===== src/rtl/spi_master.sv =====
// rtl/spi_master.sv - SPI mode-0 bus initiator converting a byte stream to sclk/mosi/ssel.
// Build option SPI_MASTER_RX_EN enables miso capture; without it rx_data/rx_valid stay 0.
module spi_master #(
   parameter int CLK_DIV  = 4,
   parameter int CS_SETUP = 4,
   parameter int CS_HOLD  = 4,
   parameter int CS_IDLE  = 4
) (
   input  logic       clk,
   input  logic       rst_n,
   input  logic [7:0] tx_data,
   input  logic       tx_last,
   input  logic       tx_valid,
   output logic       tx_ready,
   output logic [7:0] rx_data,
   output logic       rx_valid,
   output logic       busy,
   output logic       sclk,
   output logic       mosi,
   input  logic       miso,
   output logic       ssel
);

   localparam int MAX_AB = (CLK_DIV > CS_SETUP) ? CLK_DIV : CS_SETUP;
   localparam int MAX_CD = (CS_HOLD > CS_IDLE) ? CS_HOLD : CS_IDLE;
   localparam int MAX_PH = (MAX_AB > MAX_CD) ? MAX_AB : MAX_CD;
   localparam int CNT_W  = $clog2(MAX_PH + 1);

   localparam logic [CNT_W-1:0] DIV_END   = CNT_W'(CLK_DIV - 1);
   localparam logic [CNT_W-1:0] SETUP_END = CNT_W'(CS_SETUP - 1);
   localparam logic [CNT_W-1:0] HOLD_END  = CNT_W'(CS_HOLD - 1);
   localparam logic [CNT_W-1:0] GAP_END   = CNT_W'(CS_IDLE - 1);

   typedef enum logic [2:0] {
      IDLE,
      SETUP,
      LOW,
      HIGH,
      NEXT,
      HOLD,
      GAP
   } state_t;

   state_t           state;
   state_t           state_nxt;
   logic [CNT_W-1:0] phase_cnt;
   logic [2:0]       bit_cnt;
   logic [7:0]       shift_reg;
   logic             last_r;
   logic             accept;
   logic             sample;
   logic             high_end;
   logic             last_bit;
   logic             miso_bit;

   assign tx_ready = (state == IDLE) || (state == NEXT);
   assign accept   = tx_valid && tx_ready;
   assign sample   = (state == HIGH) && (phase_cnt == '0);
   assign high_end = (state == HIGH) && (phase_cnt == DIV_END);
   assign last_bit = (bit_cnt == 3'd7);

   always_comb begin
      state_nxt = state;
      case (state)
         IDLE:    if (tx_valid) state_nxt = SETUP;
         SETUP:   if (phase_cnt == SETUP_END) state_nxt = LOW;
         LOW:     if (phase_cnt == DIV_END) state_nxt = HIGH;
         HIGH:    if (high_end) state_nxt = !last_bit ? LOW : (last_r ? HOLD : NEXT);
         NEXT:    if (tx_valid) state_nxt = LOW;
         HOLD:    if (phase_cnt == HOLD_END) state_nxt = GAP;
         GAP:     if (phase_cnt == GAP_END) state_nxt = IDLE;
         default: state_nxt = IDLE;
      endcase
   end

   // Phase counter restarts on every state change; it is parked in the open-ended waits.
   always_ff @(posedge clk or negedge rst_n) begin
      if (!rst_n) begin
         state     <= IDLE;
         phase_cnt <= '0;
      end else begin
         state <= state_nxt;
         if ((state_nxt != state) || (state == IDLE) || (state == NEXT))
            phase_cnt <= '0;
         else
            phase_cnt <= phase_cnt + 1'b1;
      end
   end

   // Pins are registered from the next state so they line up exactly with the state cycles.
   always_ff @(posedge clk or negedge rst_n) begin
      if (!rst_n) begin
         shift_reg <= '0;
         last_r    <= 1'b0;
         bit_cnt   <= '0;
         mosi      <= 1'b0;
         sclk      <= 1'b0;
         ssel      <= 1'b1;
         busy      <= 1'b0;
      end else begin
         sclk <= (state_nxt == HIGH);
         ssel <= (state_nxt == IDLE) || (state_nxt == GAP);
         busy <= (state_nxt != IDLE);

         if (accept) begin
            shift_reg <= tx_data;
            last_r    <= tx_last;
         end else if (sample) begin
            shift_reg <= {shift_reg[6:0], miso_bit};
         end

         if (accept)
            mosi <= tx_data[7];
         else if (high_end)
            mosi <= shift_reg[7];

         if ((state == IDLE) && accept)
            bit_cnt <= '0;
         else if (high_end)
            bit_cnt <= bit_cnt + 1'b1;
      end
   end

`ifdef SPI_MASTER_RX_EN
   logic byte_done;

   assign miso_bit  = miso;
   assign byte_done = high_end && last_bit;

   always_ff @(posedge clk or negedge rst_n) begin
      if (!rst_n) begin
         rx_data  <= '0;
         rx_valid <= 1'b0;
      end else begin
         rx_valid <= byte_done;
         if (byte_done)
            rx_data <= shift_reg;
      end
   end
`else
   logic unused_miso;

   assign unused_miso = miso;
   assign miso_bit    = 1'b0;
   assign rx_data     = '0;
   assign rx_valid    = 1'b0;
`endif

endmodule

===== config.mk =====
export PLATFORM = ihp-sg13g2
export DESIGN_NAME = spi_master
export DESIGN_NICKNAME = d
export VERILOG_FILES = /design/src/rtl/spi_master.sv
export SDC_FILE = /design/constraint.sdc
export NUM_CORES = 1
export LEC_CHECK = 0
export BUFFER_PORTS_ARGS = -buffer_cell sg13g2_buf_1
export CORE_MARGIN = 20
export CORE_UTILIZATION = 50
export DETAILED_ROUTE_END_ITERATION = 8
export PLACE_DENSITY = 0.75
export SLEW_MARGIN = 5
export SYNTH_ARGS = -nofsm -noshare
export SYNTH_HDL_FRONTEND = slang
export SYNTH_SLANG_ARGS = --single-unit

===== constraint.sdc =====
create_clock -name clk -period 2.5 [get_ports clk]
set_clock_uncertainty 0.2 [all_clocks]
set_input_delay 0.5 -clock clk [delete_from_list [all_inputs] [get_ports clk]]
set_output_delay 0.5 -clock clk [all_outputs]
set_load 0.005 [all_outputs]

==> results of run 1 <==
## placed cells by master, fill, tap and decap left out, types with 4 or more instances in the layout
cell / netlist / routed
a21oi_1: 4 / 4
buf_1: 12 / 25
dfrbpq_1: 22 / 22
nor3_1: 4 / 4
mux2_1: 16 / 16
inv_1: 7 / 9
o21ai_1: 7 / 7
buf_2: 1 / 5
a22oi_1: 5 / 5
tielo: 1 / 9
nand2_1: 10 / 10
nor2_1: 10 / 10
## kinds of logic (layout without fill, tap and decap cells)
logic type	after synthesis	count (layout)	synth area share
AO/OA/AOI/OAI	18	18	0.0844
buffers and inverters	22	39	0.0794
flip-flops	22	22	0.497
other	1	9	0.00334
AND/OR/NAND/NOR	44	44	0.182
XOR/XNOR	3	3	0.0201
multiplexers	16	16	0.134
## layer usage
metal / GRT usage / up-vias / wire, um / part of all wire
Metal5: 0 / - / 0 / 0
Metal4: 0 / 0 / 66 / 0.019
Metal3: 0.0787 / 13 / 1560 / 0.46
Metal2: 0.117 / 401 / 1790 / 0.52
Metal1: - / 480 / - / -
## power by group through the flow
stage | logic (mW) | registers (mW) | clock network, mW
6_report | 0.394 | 0.744 | 0.115
5_1_grt | 0.444 | 0.756 | 0.135
4_1_cts | 0.393 | 0.744 | 0.120
3_5_place_dp | 0.390 | 0.753 | 0
3_3_place_gp | 0.375 | 0.749 | 0
2_1_floorplan | 0.339 | 0.731 | 0
## worst max-delay path, delay by kind of cell
kind	cells	cell delay, ns
buffers and inverters	2	0.33
muxes	1	0.20
and+or+nand+nor	2	0.42
## path summary, 6_finish.rpt
kind                                   start           end  slack (ns)  depth (start not counted)
worst max-delay path                tx_valid  shift_reg[4]        0.94                          5
worst min-delay path            shift_reg[0]  shift_reg[0]        0.11                          2
worst max register to register      state[0]  shift_reg[4]        1.07                          4
worst min register to register  shift_reg[0]  shift_reg[0]        0.11                          2
max in group asynchronous              rst_n    bit_cnt[0]        1.49                          2
min in group asynchronous              rst_n        last_r        0.31                          1
## stage by stage
| stage | std cells | setup slack [ns] | hold slack [ns] | power, mW | cell area, um^2 |
|---|---|---|---|---|---|
| floorplan | 134 | 1.08 | 0.0718 | 1.07 | 2230 |
| detailed placement | 144 | 0.741 | 0.0926 | 1.14 | 2280 |
| finish | 151 | 0.944 | 0.107 | 1.25 | 2330 |
| CTS | 151 | 0.928 | 0.113 | 1.26 | 2330 |
| global route | 151 | 0.833 | 0.142 | 1.33 | 2330 |
| global placement | 144 | 0.783 | 0.0832 | 1.12 | 2280 |
## final cells by class
| cell class | count | area (um^2) |
|---|---|---|
| tie cells | 9 | 65.3 |
| inverters | 7 | 38.1 |
| clock buffers | 5 | 45.4 |
| repair buffers | 25 | 181 |
| clock inverters | 2 | 10.9 |
| fillers | 208 | 1620 |
| multi-input cells | 81 | 913 |
| flip-flops and latches | 22 | 1080 |
==> flow_metrics.py, run 1 <==
metrics = {
    "status": {
        "status": "finished clean",
    },
    "clocking": {
        "cts_max_level": 2,
        "cts_hold_buffers": 0,
        "root_buffer": "buf_2",
        "cts_buffers": 5,
        "clk_latency_ns": 0.20,
        "cts_setup_buffers": 0,
        "cts_resized": 0,
        "cts_sinks": 22,
        "tritoncts": "built",
        "clk_pin_slew_ns": 0.07,
        "clockBufferDepth": 2,
    },
    "floorplanning": {
        "die_h_um": 106,
        "fp-row-count": 16,
        "io_pins": 27,
        "core_area_mm2": 0.00395,
        "start_util": 0.550,
        "nWellTaps": 0,
        "die-area_mm2": 0.0112,
        "die_x_um": 106,
    },
    "critical_path": {
        "critPathMaxFanout": 7,
        "critPathSlowestCell": "nor2_1",
        "critPathLaunchType": "primary input",
        "required_ns": 2.39,
        "worstPathArrival_ns": 1.44,
        "cpPeakStageDelay_ns": 0.31,
        "endpoint_kind": "flip-flop",
        "worst-setup-path-type": "in -> reg",
        "path_cells": "buf_1, nand2b_1, nor2_1, buf_1, mux2_1",
        "cp_common_cell": "buf_1",
    },
    "finish": {
        "antenna-diode-count": 0,
        "fin_util": 0.591,
        "largest_register_ff_count": 8,
        "finish.net_count": 164,
        "area_growth_pct": 7.44,
        "drive_above_1_share": 0.0331,
    },
    "place": {
        "finalWeightedCongestion": 0.499,
        "port-buffer-count": 16,
        "dp_hpwl_mm": 2.69,
    },
    "drt": {
        "wl_per_cell_um": 22.6,
        "first_iter_violations": 71,
        "via_per_inst": 5.92,
        "dr_total_vias": 894,
        "drt_wl_total_mm": 3.42,
        "remaining_drc_errors": 0,
        "dr.pass1.iters": 4,
        "ant_nets": 0,
    },
    "power_and_ir_drop": {
        "peakVddDrop_v": 0.00279,
        "p_sw_mw": 0.329,
        "switching_share": 0.262,
        "pwr-share-seq": 0.594,
        "intPower_mw": 0.923,
        "p_leak_nw": 112,
        "clockPowerShare": 0.092,
        "power_frac_comb": 0.314,
        "powerDensity_mw_per_mm2": 537,
    },
    "yosys": {
        "syn-cell-area_mm2": 0.00217,
        "synth_seq_cells": 22,
        "synth_most_common_cell": "dfrbpq_1",
        "postSynthAreaPerCell_um2": 17.2,
        "synth_common_cells": "dfrbpq_1, mux2_1, buf_1",
        "synth_top_area_cell": "dfrbpq_1",
        "synth_top_area_share": 0.497,
        "synth-main-ff-cell": "dfrbpq_1",
        "ys_types": 26,
        "synth_area_leaders": "dfrbpq_1, mux2_1, buf_1",
        "ys_seq_area_frac": 0.497,
        "yosys_warnings": 1,
        "postSynthCellCount": 126,
    },
    "global_route": {
        "grt_max_degree": 9,
        "grt_overflow": 0,
        "track_usage": 0.0477,
        "grt_pass1_wl_mm": 5.70,
        "antenna_found_initial": 0,
        "grt_pass1_vias": 947,
    },
    "sta": {
        "tightest_slew_ns": 0.351,
        "relSlewSlack": 0.860,
        "drv_slew": 0,
        "rsz0062_at_grt": "no",
        "drv_fanout": 0,
        "fin_crit_ns": 1.56,
        "fin_setup_tns_ns": 0,
        "max_freq_mhz": 643,
        "post-route-period-util": 0.622,
        "hold_violations": 0,
        "setup_violations": 0,
    },
    "job": {
        "maxCapViolations": 0,
    },
    "hold_path": {
        "hold_path.class": "reg -> reg",
    },
}
Power figures use the tool's default switching activity.
==> run 2: changes to the inputs <==
Clock period 2.5 ns to 1.6 ns, I/O delays scaled along.
==> run 2 against run 1 <==
Compared with the run above: first-iteration DRC count is 41% lower; setup slack worse by 0.76 ns; non-clock buffer count increased by 2; register-to-register slack worse by 0.88 ns; clock-buffer cell count unchanged; critical path depth decreased by 1; sequential cell count unchanged; highest routed layer unchanged.
==> flow_metrics.py, run 2 (synthesis results as in run 1) <==
metrics = {
    "sta": {
        "relSlewSlack": 0.889,
        "drv_fanout": 0,
        "fin_setup_tns_ns": 0,
        "hold_violations": 0,
        "rsz0062_at_grt": "no",
        "post-route-period-util": 0.883,
        "tightest_slew_ns": 0.279,
        "setup_violations": 0,
        "drv_slew": 0,
        "max_freq_mhz": 708,
        "fin_crit_ns": 1.41,
    },
    "clocking": {
        "tritoncts": "built",
        "cts_setup_buffers": 0,
        "cts_resized": 0,
        "clk_latency_ns": 0.20,
        "cts_max_level": 2,
        "cts_sinks": 22,
        "cts_buffers": 5,
        "clockBufferDepth": 2,
        "cts_hold_buffers": 0,
        "root_buffer": "buf_2",
        "clk_pin_slew_ns": 0.07,
    },
    "drt": {
        "dr.pass1.iters": 4,
        "dr_total_vias": 913,
        "first_iter_violations": 42,
        "wl_per_cell_um": 22.2,
        "via_per_inst": 5.97,
        "remaining_drc_errors": 0,
        "ant_nets": 0,
        "drt_wl_total_mm": 3.39,
    },
    "place": {
        "port-buffer-count": 16,
        "place_area_mm2": 0.00229,
        "dp_hpwl_mm": 2.62,
        "finalWeightedCongestion": 0.500,
    },
    "finish": {
        "antenna-diode-count": 0,
        "layout_commonest_cell": "buf_1",
        "n_fill_cell": 201,
        "finish.net_count": 166,
        "largest_register_ff_count": 8,
        "area_growth_pct": 8.19,
        "design_area_mm2": 0.00235,
        "mostFrequentLayoutCells": "buf_1, dfrbpq_1, mux2_1",
        "drive_above_1_share": 0.0392,
    },
    "floorplanning": {
        "core_area_mm2": 0.00395,
        "die_h_um": 106,
        "die_x_um": 106,
        "nWellTaps": 0,
        "start_util": 0.550,
        "die-area_mm2": 0.0112,
        "fp-row-count": 16,
        "io_pins": 27,
    },
    "hold_path": {
        "hold_path_depth": 3,
        "hold_path.class": "in -> reg",
        "whs_endpoint": "shift_reg[0]",
        "worstHoldStart": "tx_data[0]",
    },
    "critical_path": {
        "worst-setup-path-type": "reg -> reg",
        "startpoint": "state[0]",
        "r2r_slack_ns": 0.19,
        "reg2regPathDepth": 4,
        "critPathMaxFanout": 8,
        "critPathLaunchType": "flip-flop",
        "timing.rr.end": "shift_reg[1]",
        "r2r-start": "state[0]",
        "required_ns": 1.49,
        "endpoint_kind": "flip-flop",
        "worstPathArrival_ns": 1.31,
    },
    "power_and_ir_drop": {
        "finalPower_mw": 1.96,
        "switching_share": 0.264,
        "pwr-share-seq": 0.594,
        "p_leak_nw": 112,
        "p_sw_mw": 0.518,
        "intPower_mw": 1.45,
        "peakVddDrop_v": 0.00549,
        "power_frac_comb": 0.311,
        "powerDensity_mw_per_mm2": 836,
        "clockPowerShare": 0.096,
    },
    "global_route": {
        "track_usage": 0.0460,
        "grt_overflow": 0,
        "grt_pass1_vias": 922,
        "grt_max_degree": 9,
        "antenna_found_initial": 0,
        "grt_pass1_wl_mm": 5.62,
    },
    "job": {
        "maxCapViolations": 0,
    },
    "status": {
        "status": "finished clean",
    },
}
==> run 2: cell count changes in the layout (fill, tap and decap cells not counted) <==
cell | before | now
buf_1 | 25 | 26
buf_2 | 5 | 6
==> run 2: through the flow <==
stage                util  cells  hold slack (ns)  worst slack [ns]
floorplan               -    134           0.0718             0.363
finish              0.595    153           0.0680             0.188
CTS                 0.595    153           0.0636             0.189
global route        0.595    153           0.0599            0.0756
global placement    0.580    146           0.0821             0.210
detailed placement  0.580    146           0.0932             0.217
==> run 2: layout make-up <==
class | instances | area (um^2) | area share
sequential | 22 | 1080 | 0.459
multi-input combinational | 81 | 913 | 0.389
timing repair buffer | 27 | 198 | 0.0842
tie | 9 | 65.3 | 0.0278
clock buffer | 5 | 45.4 | 0.0193
inverter | 7 | 38.1 | 0.0162
clock inverter | 2 | 10.9 | 0.00464
==> run 2: layer usage <==
metal	wire (um)	GRT usage	vias to the layer above
Metal2	1720	0.108	420
Metal3	1630	0.0797	8
Metal1	-	-	485
Metal4	35	0	0
Metal5	0	0	-
==> run 2: power by group through the flow <==
stage / sequential (mW) / clock (mW) / combinational, mW
floorplan: 1.14 / 0 / 0.530
global placement: 1.17 / 0 / 0.589
detailed placement: 1.18 / 0 / 0.604
CTS: 1.17 / 0.190 / 0.612
global route: 1.19 / 0.208 / 0.684
finish: 1.17 / 0.188 / 0.610
==> run 2: worst max path at each step <==
stage	end	slack (ns)	cells past startpoint
floorplan	shift_reg[1]	0.36	4
detailed placement	shift_reg[5]	0.22	4
global placement	shift_reg[1]	0.21	4
finish	shift_reg[1]	0.19	4
CTS	shift_reg[5]	0.19	4
global route	busy	0.08	5
==> run 2: worst max-delay path: stages, from the launching register on <==
cell      delay [ns]
dfrbpq_1        0.27
nand3b_1        0.20
or4_1           0.34
mux2_1          0.18
mux2_1          0.11
